<file path="src/rtl/decoder_ingress_scheduler_pkg.sv">
// Shared types and defaults for the two-source decoder ingress scheduler.
package decoder_ingress_scheduler_pkg;

  localparam int unsigned DATA_W          = 32;
  localparam int unsigned WCNT_W          = 15;
  localparam int unsigned TIMEOUT_CYC_DEF = 1024;
  localparam int unsigned MAX_WORDS_DEF   = 16384;

  typedef enum logic [2:0] {
    ST_IDLE     = 3'd0,
    ST_STREAM   = 3'd1,
    ST_WAIT_FIN = 3'd2,
    ST_FLUSH    = 3'd3,
    ST_REPORT   = 3'd4
  } state_e;

  typedef enum logic [1:0] {
    ERR_NONE     = 2'b00,
    ERR_UNDERRUN = 2'b01,
    ERR_TIMEOUT  = 2'b10,
    ERR_OVERSIZE = 2'b11
  } res_err_e;

endpackage

</file>
<file path="src/rtl/decoder_ingress_scheduler_rr_arb2.sv">
// Two-way round-robin arbiter: the source not granted last wins a tie.
module decoder_ingress_scheduler_rr_arb2 (
  input  logic       clk,
  input  logic       reset,
  input  logic [1:0] req,
  input  logic       upd,
  input  logic       upd_src,
  output logic       gnt_valid_c,
  output logic       gnt_src_c
);

  logic last_src;

  // Reset to "source 1 went last" so source 0 wins the first tie.
  always_ff @(posedge clk) begin
    if (reset) begin
      last_src <= 1'b1;
    end else if (upd) begin
      last_src <= upd_src;
    end
  end

  always_comb begin
    gnt_valid_c = |req;
    gnt_src_c   = 1'b0;
    if (req == 2'b11) begin
      gnt_src_c = ~last_src;
    end else begin
      gnt_src_c = req[1];
    end
  end

endmodule

</file>
<file path="src/rtl/decoder_ingress_scheduler.sv">
// Grants one of two IPv4 frame sources at a time to a shared decoder and
// reports the per-frame decode result or the error that aborted it.
module decoder_ingress_scheduler
  import decoder_ingress_scheduler_pkg::*;
#(
  parameter int unsigned TIMEOUT_CYC = TIMEOUT_CYC_DEF,
  parameter int unsigned MAX_WORDS   = MAX_WORDS_DEF
) (
  input  logic              clk,
  input  logic              reset,
  input  logic [1:0]        s_valid,
  input  logic [DATA_W-1:0] s_data0,
  input  logic [DATA_W-1:0] s_data1,
  input  logic [1:0]        s_last,
  output logic [1:0]        s_ready,
  output logic [DATA_W-1:0] dec_data,
  output logic              dec_start,
  output logic              dec_rst,
  input  logic              dec_ok,
  input  logic              dec_fin,
  output logic              res_valid,
  output logic              res_src,
  output logic              res_ok,
  output logic [1:0]        res_err
);

  localparam int unsigned       TCNT_W    = $clog2(TIMEOUT_CYC + 1);
  localparam logic [WCNT_W-1:0] MAX_WCNT  = WCNT_W'(MAX_WORDS);
  localparam logic [TCNT_W-1:0] TCNT_LAST = TCNT_W'(TIMEOUT_CYC - 1);

  state_e            state;
  logic              gnt_src;
  logic [WCNT_W-1:0] wcnt;
  logic [TCNT_W-1:0] tcnt;
  logic              fin_seen;
  logic              ok_seen;
  res_err_e          err_q;

  logic              arb_valid;
  logic              arb_src;
  logic              report_upd;
  logic              accept;
  logic              cur_last;
  logic [DATA_W-1:0] cur_data;
  logic [WCNT_W-1:0] wcnt_inc;
  logic              oversize;

  assign report_upd = (state == ST_REPORT);
  assign accept     = s_valid[gnt_src] & s_ready[gnt_src];
  assign cur_last   = s_last[gnt_src];
  assign cur_data   = gnt_src ? s_data1 : s_data0;
  assign wcnt_inc   = wcnt + WCNT_W'(1);
  assign oversize   = (wcnt_inc > MAX_WCNT);

  decoder_ingress_scheduler_rr_arb2 u_rr_arb2 (
    .clk         (clk),
    .reset       (reset),
    .req         (s_valid),
    .upd         (report_upd),
    .upd_src     (gnt_src),
    .gnt_valid_c (arb_valid),
    .gnt_src_c   (arb_src)
  );

  always_ff @(posedge clk) begin
    if (reset) begin
      state     <= ST_IDLE;
      gnt_src   <= 1'b0;
      wcnt      <= '0;
      tcnt      <= '0;
      fin_seen  <= 1'b0;
      ok_seen   <= 1'b0;
      err_q     <= ERR_NONE;
      s_ready   <= 2'b00;
      dec_data  <= '0;
      dec_start <= 1'b0;
      dec_rst   <= 1'b1;
      res_valid <= 1'b0;
      res_src   <= 1'b0;
      res_ok    <= 1'b0;
      res_err   <= ERR_NONE;
    end else begin
      dec_start <= 1'b0;
      dec_rst   <= 1'b0;
      res_valid <= 1'b0;
      unique case (state)
        ST_IDLE: begin
          if (arb_valid) begin
            state    <= ST_STREAM;
            gnt_src  <= arb_src;
            s_ready  <= arb_src ? 2'b10 : 2'b01;
            wcnt     <= '0;
            fin_seen <= 1'b0;
            ok_seen  <= 1'b0;
            err_q    <= ERR_NONE;
          end
        end

        ST_STREAM: begin
          // A fin that arrives while words are still flowing is held for the report.
          if (dec_fin && !fin_seen) begin
            fin_seen <= 1'b1;
            ok_seen  <= dec_ok;
          end
          if (accept) begin
            wcnt <= wcnt_inc;
            if (oversize) begin
              err_q   <= ERR_OVERSIZE;
              s_ready <= 2'b00;
              dec_rst <= 1'b1;
              state   <= ST_FLUSH;
            end else begin
              dec_data  <= cur_data;
              dec_start <= (wcnt == '0);
              if (cur_last) begin
                s_ready <= 2'b00;
                tcnt    <= '0;
                if (fin_seen || dec_fin) begin
                  state     <= ST_REPORT;
                  res_valid <= 1'b1;
                  res_src   <= gnt_src;
                  res_ok    <= fin_seen ? ok_seen : dec_ok;
                  res_err   <= ERR_NONE;
                end else begin
                  state <= ST_WAIT_FIN;
                end
              end
            end
          end else if (wcnt != '0) begin
            err_q   <= ERR_UNDERRUN;
            s_ready <= 2'b00;
            dec_rst <= 1'b1;
            state   <= ST_FLUSH;
          end
        end

        ST_WAIT_FIN: begin
          // fin on the expiry cycle still counts as a normal finish.
          if (dec_fin) begin
            state     <= ST_REPORT;
            res_valid <= 1'b1;
            res_src   <= gnt_src;
            res_ok    <= dec_ok;
            res_err   <= ERR_NONE;
          end else if (tcnt == TCNT_LAST) begin
            err_q   <= ERR_TIMEOUT;
            dec_rst <= 1'b1;
            state   <= ST_FLUSH;
          end else begin
            tcnt <= tcnt + TCNT_W'(1);
          end
        end

        ST_FLUSH: begin
          state     <= ST_REPORT;
          res_valid <= 1'b1;
          res_src   <= gnt_src;
          res_ok    <= 1'b0;
          res_err   <= err_q;
        end

        ST_REPORT: begin
          state <= ST_IDLE;
        end

        default: begin
          state   <= ST_IDLE;
          s_ready <= 2'b00;
        end
      endcase
    end
  end

endmodule

</file>
<file path="config.mk">
export PLATFORM = asap7
export DESIGN_NAME = decoder_ingress_scheduler
export DESIGN_NICKNAME = d
export VERILOG_FILES = /design/src/rtl/decoder_ingress_scheduler_pkg.sv /design/src/rtl/decoder_ingress_scheduler_rr_arb2.sv /design/src/rtl/decoder_ingress_scheduler.sv
export SDC_FILE = /design/constraint.sdc
export NUM_CORES = 1
export LEC_CHECK = 0
export ABC_AREA = 0
export BUFFER_PORTS_ARGS = -buffer_cell BUFx2_ASAP7_75t_R
export CORE_MARGIN = 2
export CORE_UTILIZATION = 51
export CORNER = BC
export DETAILED_ROUTE_END_ITERATION = 8
export PLACE_DENSITY_LB_ADDON = 0.05
export SYNTH_ARGS = -nofsm -noshare
export SYNTH_HDL_FRONTEND = slang
export SYNTH_SLANG_ARGS = --single-unit
</file>
<file path="constraint.sdc">
# times in ps, capacitances in fF
create_clock -name clk -period 500 [get_ports clk]
set_input_delay 100 -clock clk [delete_from_list [all_inputs] [get_ports clk]]
set_output_delay 100 -clock clk [all_outputs]
set_load 2 [all_outputs]
</file>
<file path="asap7_excerpts/config.mk">
# Some lines of asap7/config.mk
# The design's config.mk overrides what is set with ?=.
export DONT_USE_CELLS          = *x1p*_ASAP7* *xp*_ASAP7*
export DONT_USE_CELLS          += SDF* ICG*
export PLACE_DENSITY ?= 0.60
export MIN_ROUTING_LAYER       ?= M2
export MIN_CLK_ROUTING_LAYER   ?= M4
export MAX_ROUTING_LAYER       ?= M7
</file>
<file path="asap7_excerpts/tech.lef">
# Some lines of asap7/lef/asap7_tech_1x_201209.lef
LAYER M2
  TYPE ROUTING ;
  DIRECTION HORIZONTAL ;
  WIDTH 0.018 ;
  PITCH 0.045 0.036 ;
END M2
LAYER M3
  TYPE ROUTING ;
  DIRECTION VERTICAL ;
  PITCH 0.036 ;
  WIDTH 0.018 ;
END M3
LAYER M4
  TYPE ROUTING ;
  DIRECTION HORIZONTAL ;
  PITCH 0.048 ;
  WIDTH 0.024 ;
END M4
LAYER M5
  TYPE ROUTING ;
  DIRECTION VERTICAL ;
  PITCH 0.048 ;
  WIDTH 0.024 ;
END M5
LAYER M6
  TYPE ROUTING ;
  DIRECTION HORIZONTAL ;
  PITCH 0.064 ;
  WIDTH 0.032 ;
END M6
LAYER M7
  TYPE ROUTING ;
  DIRECTION VERTICAL ;
  PITCH 0.064 ;
  WIDTH 0.032 ;
  TYPE ROUTING ;
  DIRECTION VERTICAL ;
END M7
# Some lines of asap7/lef/asap7sc7p5t_28_R_1x_220121a.lef
SITE asap7sc7p5t
  CLASS CORE ;
  SIZE 0.054 BY 0.270 ;
END asap7sc7p5t
</file>
<file path="asap7_excerpts/setRC.tcl">
# Some lines of asap7/setRC.tcl
# Resistance in kohm and capacitance in fF, per um of wire. Final timing uses extracted values instead.
set_layer_rc -layer M2 -resistance 4.62311E-02 -capacitance 1.84542E-01
set_layer_rc -layer M3 -resistance 3.63251E-02 -capacitance 1.53955E-01
set_layer_rc -layer M4 -resistance 2.03083E-02 -capacitance 1.89434E-01
set_layer_rc -layer M5 -resistance 1.93005E-02 -capacitance 1.71593E-01
set_layer_rc -layer M6 -resistance 1.18619E-02 -capacitance 1.76146E-01
set_layer_rc -layer M7 -resistance 1.25311E-02 -capacitance 1.47030E-01
set_wire_rc -signal -resistance 3.23151E-02 -capacitance 1.73323E-01
set_wire_rc -clock -resistance 5.13971E-02 -capacitance 1.44549E-01
</file>
<file path="asap7_excerpts/cells.lib">
/* Parts of the Liberty data used for synthesis and timing (excerpt, values as in the source). It
   holds, for a selection of cell families, the type with the most total area after synthesis of the
   first run. It also covers part of the worst setup path after layout of the first run. Some of
   that path's arcs have their delay table, in full. Where several tables fit an arc's edges, the
   slowest sets its delay; tables that set no delay on this path are left out. All files have the
   units and conditions of the first. Other cells, attributes and tables are omitted. */
/* asap7/lib/NLDM/asap7sc7p5t_AO_RVT_FF_nldm_211120.lib.gz */
library (asap7sc7p5t_AO_RVT_FF_nldm_211120) {
  delay_model : table_lookup;
  capacitive_load_unit (1,ff);
  leakage_power_unit : "1pW";
  time_unit : "1ps";
  voltage_unit : "1V";
  nom_temperature : 0;
  nom_voltage : 0.77;
  operating_conditions (PVT_0P77V_0C) {
    process : 1;
    temperature : 0;
    voltage : 0.77;
  }
  lu_table_template (delay_template_7x7_x1) {
    variable_1 : input_net_transition;
    variable_2 : total_output_net_capacitance;
  }
  cell (AO21x1_ASAP7_75t_R) {
    area : 0.08748;
    leakage_power () {
      value : 82.0151;
    }
    pin (Y) {
      direction : output;
      function : "(A1 * A2) + (B)";
    }
    pin (A1) {
      direction : input;
      capacitance : 0.620008;
      rise_capacitance : 0.620008;
      fall_capacitance : 0.611597;
    }
    pin (A2) {
      direction : input;
      capacitance : 0.634173;
      rise_capacitance : 0.634173;
      fall_capacitance : 0.634001;
    }
    pin (B) {
      direction : input;
      capacitance : 0.634463;
      rise_capacitance : 0.626818;
      fall_capacitance : 0.634463;
    }
  }
  cell (AO32x1_ASAP7_75t_R) {
    area : 0.11664;
    pin (Y) {
      direction : output;
      function : "(A1 * A2 * A3) + (B1 * B2)";
      timing () {
        related_pin : "A1";
        timing_sense : positive_unate;
        timing_type : combinational;
        when : "(A2 * A3 * B1 * !B2)";
        cell_fall (delay_template_7x7_x1) {
          index_1 ("5, 10, 20, 40, 80, 160, 320");
          index_2 ("0.72, 1.44, 2.88, 5.76, 11.52, 23.04, 46.08");
          values ( \
            "19.0594, 21.4752, 25.5219, 32.6921, 46.241, 72.9245, 126.167", \
            "20.1212, 22.5202, 26.5851, 33.7685, 47.3109, 73.9946, 127.242", \
            "22.2745, 24.6839, 28.7364, 35.9166, 49.4626, 76.1512, 129.395", \
            "25.8378, 28.3334, 32.4713, 39.7954, 53.3526, 80.054, 133.298", \
            "31.3692, 34.0293, 38.3003, 45.7077, 59.4273, 86.2026, 139.462", \
            "39.832, 42.6847, 47.2211, 54.7977, 68.5807, 95.3954, 148.819", \
            "52.8135, 55.9548, 60.9936, 68.9786, 83.1343, 110.038, 163.505" \
          );
        }
      }
    }
    pin (A1) {
      direction : input;
      capacitance : 0.555933;
      rise_capacitance : 0.551033;
      fall_capacitance : 0.555933;
    }
    pin (A2) {
      direction : input;
      capacitance : 0.469737;
      rise_capacitance : 0.469737;
      fall_capacitance : 0.466388;
    }
    pin (A3) {
      direction : input;
      capacitance : 0.517448;
      rise_capacitance : 0.517448;
      fall_capacitance : 0.513832;
    }
    pin (B1) {
      direction : input;
      capacitance : 0.485909;
      rise_capacitance : 0.485159;
      fall_capacitance : 0.485909;
    }
    pin (B2) {
      direction : input;
      capacitance : 0.443089;
      rise_capacitance : 0.443089;
      fall_capacitance : 0.437955;
    }
  }
}
/* asap7/lib/NLDM/asap7sc7p5t_OA_RVT_FF_nldm_211120.lib.gz */
library (asap7sc7p5t_OA_RVT_FF_nldm_211120) {
  lu_table_template (delay_template_7x7_x1) {
    variable_1 : input_net_transition;
    variable_2 : total_output_net_capacitance;
  }
  cell (OA211x2_ASAP7_75t_R) {
    area : 0.11664;
    leakage_power () {
      value : 109.87;
    }
    pin (Y) {
      direction : output;
      function : "(A1 * B * C) + (A2 * B * C)";
      timing () {
        related_pin : "A1";
        timing_sense : positive_unate;
        timing_type : combinational;
        cell_rise (delay_template_7x7_x1) {
          index_1 ("5, 10, 20, 40, 80, 160, 320");
          index_2 ("1.44, 2.88, 5.76, 11.52, 23.04, 46.08, 92.16");
          values ( \
            "19.359, 22.2435, 27.0076, 35.3296, 50.8627, 81.2559, 141.809", \
            "20.7787, 23.5675, 28.3545, 36.6793, 52.2151, 82.6145, 143.169", \
            "23.5121, 26.3686, 31.1376, 39.4683, 55.003, 85.4034, 145.958", \
            "28.0014, 30.8976, 35.7234, 44.0786, 59.5893, 89.9978, 150.557", \
            "33.9644, 36.8678, 41.6748, 50.0743, 65.5818, 96.2303, 156.845", \
            "41.4382, 44.5349, 49.4355, 57.8493, 73.4317, 103.985, 165.014", \
            "50.4811, 53.9209, 59.2136, 67.7377, 83.2293, 113.633, 174.25" \
          );
        }
      }
    }
    pin (A1) {
      direction : input;
      capacitance : 0.541166;
      rise_capacitance : 0.536639;
      fall_capacitance : 0.541166;
    }
    pin (A2) {
      direction : input;
      capacitance : 0.570419;
      rise_capacitance : 0.570067;
      fall_capacitance : 0.570419;
    }
    pin (B) {
      direction : input;
      capacitance : 0.437017;
      rise_capacitance : 0.437017;
      fall_capacitance : 0.430291;
    }
    pin (C) {
      direction : input;
      capacitance : 0.447261;
      rise_capacitance : 0.447261;
      fall_capacitance : 0.439142;
    }
  }
}
/* asap7/lib/NLDM/asap7sc7p5t_SIMPLE_RVT_FF_nldm_211120.lib.gz */
library (asap7sc7p5t_SIMPLE_RVT_FF_nldm_250407) {
  cell (AND2x2_ASAP7_75t_R) {
    area : 0.08748;
    cell_leakage_power : 91.3895;
    leakage_power () {
      value : 91.3895;
    }
    pin (Y) {
      direction : output;
      function : "(A * B)";
    }
    pin (A) {
      direction : input;
      capacitance : 0.565527;
      rise_capacitance : 0.565527;
      fall_capacitance : 0.554236;
    }
    pin (B) {
      direction : input;
      capacitance : 0.577011;
      rise_capacitance : 0.576139;
      fall_capacitance : 0.577011;
    }
  }
}
/* asap7/lib/NLDM/asap7sc7p5t_SEQ_RVT_FF_nldm_220123.lib */
library (asap7sc7p5t_SEQ_RVT_FF_nldm_220123) {
  cell (DFFHQNx1_ASAP7_75t_R) {
    area : 0.2916;
    leakage_power () {
      value : 150.698;
    }
    pin (QN) {
      direction : output;
      function : "IQN";
    }
    pin (CLK) {
      direction : input;
      capacitance : 0.52201;
      rise_capacitance : 0.517449;
      fall_capacitance : 0.52201;
    }
    pin (D) {
      direction : input;
      capacitance : 0.62135;
      rise_capacitance : 0.62135;
      fall_capacitance : 0.619256;
    }
    ff (IQN,IQNN) {
      clocked_on : "CLK";
      next_state : "!D";
    }
  }
}
</file>
Word-level counts from Yosys, hierarchy flattened

Cells that the tools add are included.

Flip-flop bits (word level): 76
Input bits: 72
Logic and storage cells: 144

Add/sub/neg operators: 2
Magnitude comparators: 2
Equal/unequal tests: 20
Muxes and demuxes: 76
Bitwise gates (word level): 6
Reduce and logical (&&, ||, !) cells: 22

Operator list:

| kind                    | count |
|---|---|
| $mux W11                | 5 |
| $mux W2                 | 17 |
| $mux W32                | 1 |
| $mux W1                 | 31 |
| $mux W15                | 2 |
| $pmux W15 S2            | 1 |
| $mux W3                 | 8 |
| $pmux W11 S2            | 1 |
| $ne A2 B2 Y1 const B    | 10 |
| $pmux W2 S3             | 3 |
| $reduce_and A6 Y1       | 3 |
| $add A15 B1 Y15 const B | 1 |
| $gt A15 B15 Y1 const B  | 1 |
| $logic_not A15 Y1       | 1 |
| $reduce_bool A15 Y1     | 1 |
| $pmux W3 S4             | 1 |
| $add A11 B1 Y11 const B | 1 |
| $eq A11 B10 Y1 const B  | 1 |
| $ne A3 B3 Y1 const B    | 3 |
| $pmux W1 S3             | 3 |
| $reduce_and A3 Y1       | 3 |
| $reduce_and A4 Y1       | 2 |
| $eq A3 B2 Y1 const B    | 2 |
| $pmux W1 S2             | 3 |
| other kinds (17)        | 23 |

Longest topological paths before layout

Gate-level depths: netlist of the first run.

Depth in word-level cells: 6
Gate-level depth with buffers: 8

Modules after synthesis

A second synthesis of the first run with hierarchy kept.

Cells, all modules: 487
Area total of the unflattened synthesis: 58.859 µm²

Modules (own cells, without submodules):

| module                            | times used | cells each | area each (µm²) |
|---|---|---|---|
| decoder_ingress_scheduler         | 1          | 480        | 58.058 |
| decoder_ingress_scheduler_rr_arb2 | 1          | 7          | 0.802 |

Worst setup path before layout of the first run

Ideal clock, no wire load.

Kind: input-to-reg
Start: input port s_valid[0]
End: register res_ok
Setup time: 15.2 ps
Data arrival time: 237.8 ps
Data required time: 484.8 ps
Slack: 247.0 ps
Stages on the path: 7
Cell sequence: AO32x1 BUFx3 AO21x1 OA211x2 BUFx2 NAND2x1 OA211x2

Longest elaborated chain between the ends: 5

RTL lines:

| what                                       | line                             | RTL |
|---|---|---|
| start: declaration                         | decoder_ingress_scheduler.sv:11  | `input logic [1:0] s_valid,` |
| $mux W1 (not written as such) (2 in a row) | decoder_ingress_scheduler.sv:49  | `assign accept = s_valid[gnt_src] & s_ready[gnt_src];` |
| $and A1 B1 Y1                              | decoder_ingress_scheduler.sv:49  |  |
| $ne A2 B2 Y1 (no line)                     | n/a                              |  |
| $reduce_and A6 Y1 (no line)                | n/a                              |  |
| end signal: assignment                     | decoder_ingress_scheduler.sv:122 | `res_ok <= fin_seen ? ok_seen : dec_ok;` |
| end signal: assignment                     | decoder_ingress_scheduler.sv:143 | `res_ok <= dec_ok;` |
| end: declaration                           | decoder_ingress_scheduler.sv:23  | `output logic res_ok,` |

Every way passes these cells. The select of a mux whose other input is x is not followed.
A chain may end at the register's enable or synchronous reset.

Worst setup path in the final report of the first run

Start: register gnt_src
End: register dec_data[15]

Longest elaborated chain between the ends: 4

RTL lines:

| what                                       | line                             | RTL |
|---|---|---|
| start: declaration                         | decoder_ingress_scheduler.sv:32  | `logic gnt_src;` |
| start signal: assignment                   | decoder_ingress_scheduler.sv:90  | `gnt_src <= arb_src;` |
| $mux W1 (not written as such) (2 in a row) | decoder_ingress_scheduler.sv:49  |  |
| $and A1 B1 Y1                              | decoder_ingress_scheduler.sv:49  |  |
| $reduce_and A3 Y1 (no line)                | n/a                              |  |
| end signal: assignment                     | decoder_ingress_scheduler.sv:113 | `dec_data <= cur_data;` |
| end: declaration                           | decoder_ingress_scheduler.sv:16  | `output logic [DATA_W-1:0] dec_data,` |

Several ways; a longest one is shown, not always the timed one. The select of a mux whose other input is x is not followed.

Cells and area after synthesis of the first run, for the excerpt's cell types

Instances and area:

| library cell                  | count | total area (µm²) |
|---|---|---|
| DFFHQNx1                      | 76    | 22.162 |
| AO21x1                        | 80    | 6.998 |
| OA211x2                       | 41    | 4.782 |
| AND2x2                        | 49    | 4.287 |
| AO32x1                        | 9     | 1.050 |
| types not in the excerpt (27) | 245   | 20.354 |
| total                         | 500   | 59.632 |

Cell delays on the worst setup path of the routed design of the first run

Extracted parasitics: loads include the wires, and delays are computed at the effective capacitance, not at the whole load.

Kind: reg-to-reg
Clock arrival at the launching flip-flop: 46.5 ps

Arc by arc:

| library cell | timing arc | transitions | input wire delay (ps) | input slew (ps) | fanout | load capacitance (fF) | arc delay (ps) |
|---|---|---|---|---|---|---|---|
| DFFHQNx1     | CLK->QN    | rise->fall  | 0.0                   | 17.1            | 3      | 2.64                  | 43.9 |
| BUFx3        | A->Y       | fall->fall  | 0.2                   | 23.9            | 38     | 28.51                 | 32.2 |
| AO32x1       | A1->Y      | fall->fall  | 1.7                   | 58.2            | 11     | 9.12                  | 49.6 |
| AND2x2       | B->Y       | fall->fall  | 1.5                   | 52.4            | 36     | 28.95                 | 49.8 |
| NAND2x1      | B->Y       | fall->rise  | 15.0                  | 96.0            | 33     | 22.92                 | 94.3 |
| OA211x2      | A1->Y      | rise->rise  | 5.5                   | 156.4           | 1      | 0.83                  | 39.8 |

Data arrival time: 380.1 ps
Data required time: 538.4 ps
Slack: 158.3 ps

==> results of run 1 <==
## registers in the layout (all words and copies together), names as in the netlist
name / flops
dec_data: 32
wcnt: 15
tcnt: 11
state: 3
err_q: 2
res_err: 2
s_ready: 2
dec_rst: 1
dec_start: 1
fin_seen: 1
gnt_src: 1
ok_seen: 1
res_ok: 1
res_src: 1
res_valid: 1
u_rr_arb2.last_src: 1
## synth_stat cells (2+ instances only)
master / n / area [um2]
AO21x1: 80 / 6.998
DFFHQNx1: 76 / 22.16
INVx1: 65 / 2.843
AND2x2: 49 / 4.287
OA211x2: 41 / 4.782
BUFx2: 28 / 2.041
OR3x1: 21 / 1.837
AND3x1: 19 / 1.662
NAND2x1: 19 / 1.662
NOR2x1: 15 / 1.312
OR2x2: 11 / 0.9623
OR4x1: 11 / 1.123
OA21x2: 10 / 1.021
AO32x1: 9 / 1.050
OAI21x1: 8 / 0.9331
XOR2x2: 6 / 0.9623
AND4x1: 5 / 0.5103
OAI22x1: 4 / 0.5832
AOI21x1: 3 / 0.3499
BUFx3: 3 / 0.2624
AND5x1: 2 / 0.2333
AO22x1: 2 / 0.2624
BUFx6f: 2 / 0.2916
INVx2: 2 / 0.1166
OR5x1: 2 / 0.2333
## worst max-delay path, stage by stage (launching register included)
cell and delay, ps:
DFFHQNx1 44, BUFx3 32, AO32x1 50, AND2x2 50, NAND2x1 94, OA211x2 40
## worst min-delay path by stage
stage | from | endpoint | slack (ps) | cells past startpoint
after detailed placement | err_q[1] | err_q[1] | 43 | 1
after floorplan | err_q[1] | err_q[1] | 42 | 1
after global routing | err_q[1] | err_q[1] | 46 | 1
after global placement | err_q[1] | err_q[1] | 43 | 1
final | err_q[1] | err_q[1] | 43 | 1
after CTS | err_q[1] | err_q[1] | 43 | 1
## where the power goes
group	internal, mW	leakage (nW)	switching (mW)
clock network	0.0948	1.64	0.0822
logic	0.142	32.5	0.152
registers	0.272	12.5	0.0189
## cells in the final DEF, fill, tap and decap left out, types with 2 or more instances in the layout
| master | instances |
|---|---|
| XOR2x2 | 6 |
| INVx2 | 2 |
| DFFHQNx1 | 76 |
| OA21x2 | 10 |
| OR5x1 | 2 |
| AO22x1 | 2 |
| BUFx4 | 9 |
| INVx3 | 2 |
| NAND2x1 | 19 |
| NOR2x1 | 15 |
| OR4x1 | 11 |
| AND5x1 | 2 |
| INVx1 | 65 |
| AO32x1 | 9 |
| AND3x1 | 19 |
| AND2x2 | 49 |
| AND4x1 | 5 |
| BUFx2 | 114 |
| OR2x2 | 11 |
| OAI22x1 | 4 |
| AOI21x1 | 3 |
| BUFx3 | 3 |
| OAI21x1 | 8 |
| OA211x2 | 41 |
| OR3x1 | 21 |
| AO21x1 | 80 |
## cell type report
type	instances	area [um2]	area share, %
Clock buffer	14	1.852	2.660
Clock inverter	2	0.1458	0.2094
Inverter	67	2.960	4.251
Multi-Input combinational cell	323	31.80	45.68
Sequential cell	76	22.16	31.83
Tap cell	78	2.274	3.267
Timing Repair Buffer	115	8.427	12.10
## logic make-up after synthesis
family,synth area share [%]
flip-flops,37.16
buffers and inverters,9.511
AND/OR/NAND/NOR,23.79
AO/OA/AOI/OAI,27.92
XOR/XNOR,1.614
## stage by stage
step / power [mW] / std cells
2_1_floorplan: 0.5583 / 500
3_3_place_gp: 0.5925 / 659
3_5_place_dp: 0.5938 / 659
4_1_cts: 0.7646 / 675
5_1_grt: 0.7875 / 675
6_report: 0.7614 / 675
## routing by layer
metal  part of all wire, %  GRT usage, %  routed length [um]
M4                      11         2.293                 153
M7                       0             0                   0
M2                      41         18.14                 549
M6                       0             0                   0
M5                     5.0         3.035                  67
M3                      43         13.09                 575
==> flow_summary.yaml, run 1 <==
status:
  status: "completed"
logic_synthesis:
  ys_ff_latch: 76
  synth_warnings: 1
  synthFlopType: "DFFHQNx1"
  syn_avg_cell_area_um2: 0.1193
  synth_nets: 572
  syn_area_um2: 59.63
  syn_inst: 500
  yosysSeqAreaShare_pct: 37.16
  synth-async-reset-ratio_pct: 0
  synth_cell_types: 32
final_layout:
  area_growth_pct: 16.75
  final_cell_area_um2: 69.62
  drive_above_1_share_pct: 42.04
  fin_nets: 664
  final_core_utilization_pct: 61.53
  nFillCells: 646
  antenna_cells: 0
clocking:
  clock_latency_ps: 47
  numCtsBuffers: 9
  cts_setup_buffers: 0
  clk_pin_slew_ps: 18
  ctsHoldBuffers: 0
  cts_root_buf: "BUFx4"
  cts_num_sinks: 76
  htree_levels: 3
  cts.path.max_buffers: 2
  postCtsResizedCells: 0
  cts_tree: "done"
routing:
  drtAntennaViolNets: 0
  drt-initial-drc-count: 117
  drc: 0
  viasPerCell: 7.030
  wl_per_cell_um: 1.993
  wl_mm: 1.345
  first_pass_iters: 4
  routed-via-count: 4745
grt:
  grt_pass1_wl_mm: 2.116
  grt-ovfl-total: 0
  grt_pass1_vias: 4256
  track_usage_pct: 7.435
  grt_max_degree: 39
worst_setup_path:
  path_max_fanout: 38
  regToRegStartpoint: "gnt_src"
  crit_end: "dec_data[15]"
  worstSetupStartpointType: "flip-flop"
  cp-startpoint: "gnt_src"
  reg2reg_to: "dec_data[15]"
  worst-r2r-cell-count: 5
  arrival_ps: 380
  end_kind: "flip-flop"
  worst_ep_required_time_ps: 538
  reg2reg_slack_ps: 158
  critical_path_class: "flip-flop to flip-flop"
sta:
  setup_viol: 0
  drv_slew: 0
  fmax_mhz: 2927
  finClkSkew_ps: 3.043
  holdWs_ps: 42.93
  worstMarginPinSlew_ps: 173.4
  slew_headroom_pct: 45.83
  fin_ws_ps: 158.3
  fin_crit_ps: 341.7
  finalHoldViolCount: 0
  rsz0062_at_grt: "false"
  period_share_pct: 68.34
  fin_tns_setup_ps: 0
worst_hold_path:
  min_path_type: "flip-flop to flip-flop"
die:
  coreArea_um2: 113.2
  die_h_um: 14.81
  dieArea_um2: 219.4
  io_pins: 113
  chipWidth_um: 14.81
  row_count: 39
  initial_core_util_pct: 52.70
placed_design:
  place_area_um2: 67.62
  io_buffers: 112
  dp_slack_ps: 133.6
  hpwl_mm: 1.008
  gp_congestion: 0.5264
power:
  peakVddDrop_uv: 3871
  pwr_density_cell_nw_per_um2: 10940
  leakage_nw: 46.60
run:
  maxCapViolCount: 0
Note: power is estimated with default switching activity, not from simulation.
==> inputs of run 2 (changes only) <==
--- a/config.mk
+++ b/config.mk
@@ -5,7 +5,7 @@
 export SDC_FILE = /design/constraint.sdc
 export NUM_CORES = 1
 export LEC_CHECK = 0
-export ABC_AREA = 0
+export ABC_AREA = 1
 export BUFFER_PORTS_ARGS = -buffer_cell BUFx2_ASAP7_75t_R
 export CORE_MARGIN = 2
 export CORE_UTILIZATION = 51
==> constraint.sdc (replaced) <==
# times in ps, capacitances in fF
create_clock -name clk -period 336 [get_ports clk]
set_input_delay 67.2 -clock clk [delete_from_list [all_inputs] [get_ports clk]]
set_output_delay 67.2 -clock clk [all_outputs]
set_load 2 [all_outputs]
==> flow_summary.yaml, run 2 <==
status:
  status: "completed"
clocking:
  cts_setup_buffers: 0
  clk_pin_slew_ps: 19
  cts_num_sinks: 76
  numCtsBuffers: 9
  postCtsResizedCells: 0
  cts_root_buf: "BUFx4"
  clock_latency_ps: 48
  htree_levels: 3
  cts.path.max_buffers: 2
  cts_tree: "done"
  ctsHoldBuffers: 0
routing:
  routed-via-count: 4900
  drc: 0
  first_pass_iters: 3
  drt-initial-drc-count: 103
  viasPerCell: 6.447
  drtAntennaViolNets: 0
  wl_per_cell_um: 1.847
  wl_mm: 1.404
power:
  switching_share_pct: 43.10
  peakVddDrop_uv: 4797
  p_switching_mw: 0.5512
  pwr-share-seq_pct: 35.9
  power_frac_clock_pct: 17.7
  comb_power_share_pct: 46.4
  leakage_nw: 50.37
  p_int_mw: 0.7276
  pwr_density_cell_nw_per_um2: 16230
final_layout:
  final_cell_mix: "BUFx2 (113), INVx1 (98), DFFHQNx1 (76)"
  top_regs: "dec_data (32), wcnt (15), tcnt (11)"
  top_register: "dec_data"
  largest_reg_flops: 32
  drive_above_1_share_pct: 35.95
  final_common_cell: "BUFx2"
  fin_nets: 743
  nFillCells: 740
  multi_input_area_um2: 39.12
  area_growth_pct: 15.79
  ff_latch_area_um2: 22.16
  antenna_cells: 0
  instances_no_fill: 760
worst_setup_path:
  regToRegStartpoint: "gnt_src"
  worst_ep_required_time_ps: 371
  worstSetupStartpointType: "flip-flop"
  path_max_fanout: 25
  end_kind: "flip-flop"
  arrival_ps: 301
  cp-startpoint: "gnt_src"
  critical_path_class: "flip-flop to flip-flop"
sta:
  finClkSkew_ps: 3.084
  fmax_mhz: 3759
  fin_tns_setup_ps: 0
  drv_slew: 0
  setup_viol: 0
  fin_crit_ps: 266.0
  rsz0062_at_grt: "false"
  worstMarginPinSlew_ps: 99.04
  period_share_pct: 79.18
  finalHoldViolCount: 0
  slew_headroom_pct: 69.05
logic_synthesis:
  synth.largest_area_cell: "DFFHQNx1"
  yosys-top-cells-count: "INVx1 (98), DFFHQNx1 (76), NAND2x1 (71), AOI21x1 (67), AND2x2 (41)"
  synth_nets: 638
  synth-async-reset-ratio_pct: 0
  syn_area_um2: 68.07
  ys_ff_latch: 76
  yosysTopAreaCellShare_pct: 32.56
  synth_most_common_cell: "INVx1"
  syn_inst: 566
  synth.area.top_cells: "DFFHQNx1 (33%), AOI21x1 (11%), NAND2x1 (9.1%), OA211x2 (6.3%), INVx1 (6.3%)"
  synth_cell_types: 27
  syn_avg_cell_area_um2: 0.1203
  yosysSeqAreaShare_pct: 32.56
  synth_warnings: 1
  synthFlopType: "DFFHQNx1"
placed_design:
  dp.cells: 744
  hpwl_mm: 1.105
  io_buffers: 112
  gp_congestion: 0.5558
grt:
  track_usage_pct: 7.077
  grt_pass1_wl_mm: 2.249
  grt-ovfl-total: 0
  grt_max_degree: 40
  grt_pass1_vias: 4654
die:
  chipWidth_um: 15.55
  die_h_um: 15.55
  initial_core_util_pct: 52.44
  row_count: 42
  dieArea_um2: 241.9
  io_pins: 113
  coreArea_um2: 129.8
worst_hold_path:
  hold_start: "res_ok"
  min_path_type: "flip-flop to flip-flop"
run:
  maxCapViolCount: 0
run 2: cell count changes in the layout (fill, tap and decap cells not counted), sizes merged, moves of 20 or more:
cell | previous run | this run
AO21 | 80 | 11
AOI21 | 3 | 67
NAND2 | 19 | 76
INV | 69 | 105
NOR2 | 15 | 40
NAND3 | 0 | 22
OR3 | 21 | 1
run 2: cell type report:
class / count / share of cell area, %
Clock buffer: 11 / 1.554
Clock inverter: 5 / 0.5364
Inverter: 100 / 5.586
Multi-Input combinational cell: 364 / 49.63
Sequential cell: 76 / 28.12
Tap cell: 84 / 3.108
Timing Repair Buffer: 120 / 11.47
run 2: path summary, 6_finish.rpt:
check        endpoint  slack, ps  cells past startpoint
max           tcnt[5]         70                      8
min            res_ok         36                      1
max reg2reg   tcnt[5]         70                      8
min reg2reg    res_ok         36                      1
run 2: cell families (layout without fill, tap and decap cells):
kind of cell    after synthesis  after routing  synth area share (%)
buf+inv                     126            236                 9.981
simple gates                211            211                 31.53
compound gates              151            151                 25.47
flops                        76             76                 32.56
xor+xnor                      2              2                0.4712
run 2: through the flow:
stage	worst slack, ps	power, mW	hold slack [ps]	util, %	instance area, um2
5_1_grt	61.34	1.325	38.50	60.71	78.82
6_report	69.97	1.279	36.26	60.71	78.82
2_1_floorplan	124.2	0.9884	35.13	-	68.07
3_3_place_gp	79.79	1.066	36.11	59.45	77.17
4_1_cts	73.60	1.287	36.66	60.71	78.82
3_5_place_dp	73.30	1.068	36.52	59.45	77.17
run 2: critical path, stage by stage, from the launching register on:
cell	delay (ps)
DFFHQNx1	73
BUFx6f	33
NAND2x1	17
OAI21x1	15
AOI21x1	15
NOR2x2	15
NAND3x1	50
OAI21x1	16
AOI21x1	10
run 2: power groups by stage:
stage          clock [mW]  combinational, mW  sequential [mW]
6_report            0.227              0.594            0.458
5_1_grt             0.241              0.623            0.461
3_5_place_dp            0              0.595            0.472
4_1_cts             0.231              0.597            0.459
3_3_place_gp            0              0.594            0.472
2_1_floorplan           0              0.524            0.465
run 2: routing by layer:
| layer | global-route usage, % | wire length (um) |
|---|---|---|
| M7 | 0 | 0 |
| M6 | 0 | 0 |
| M5 | 3.115 | 79 |
| M4 | 1.887 | 101 |
| M3 | 13.27 | 630 |
| M2 | 16.30 | 591 |
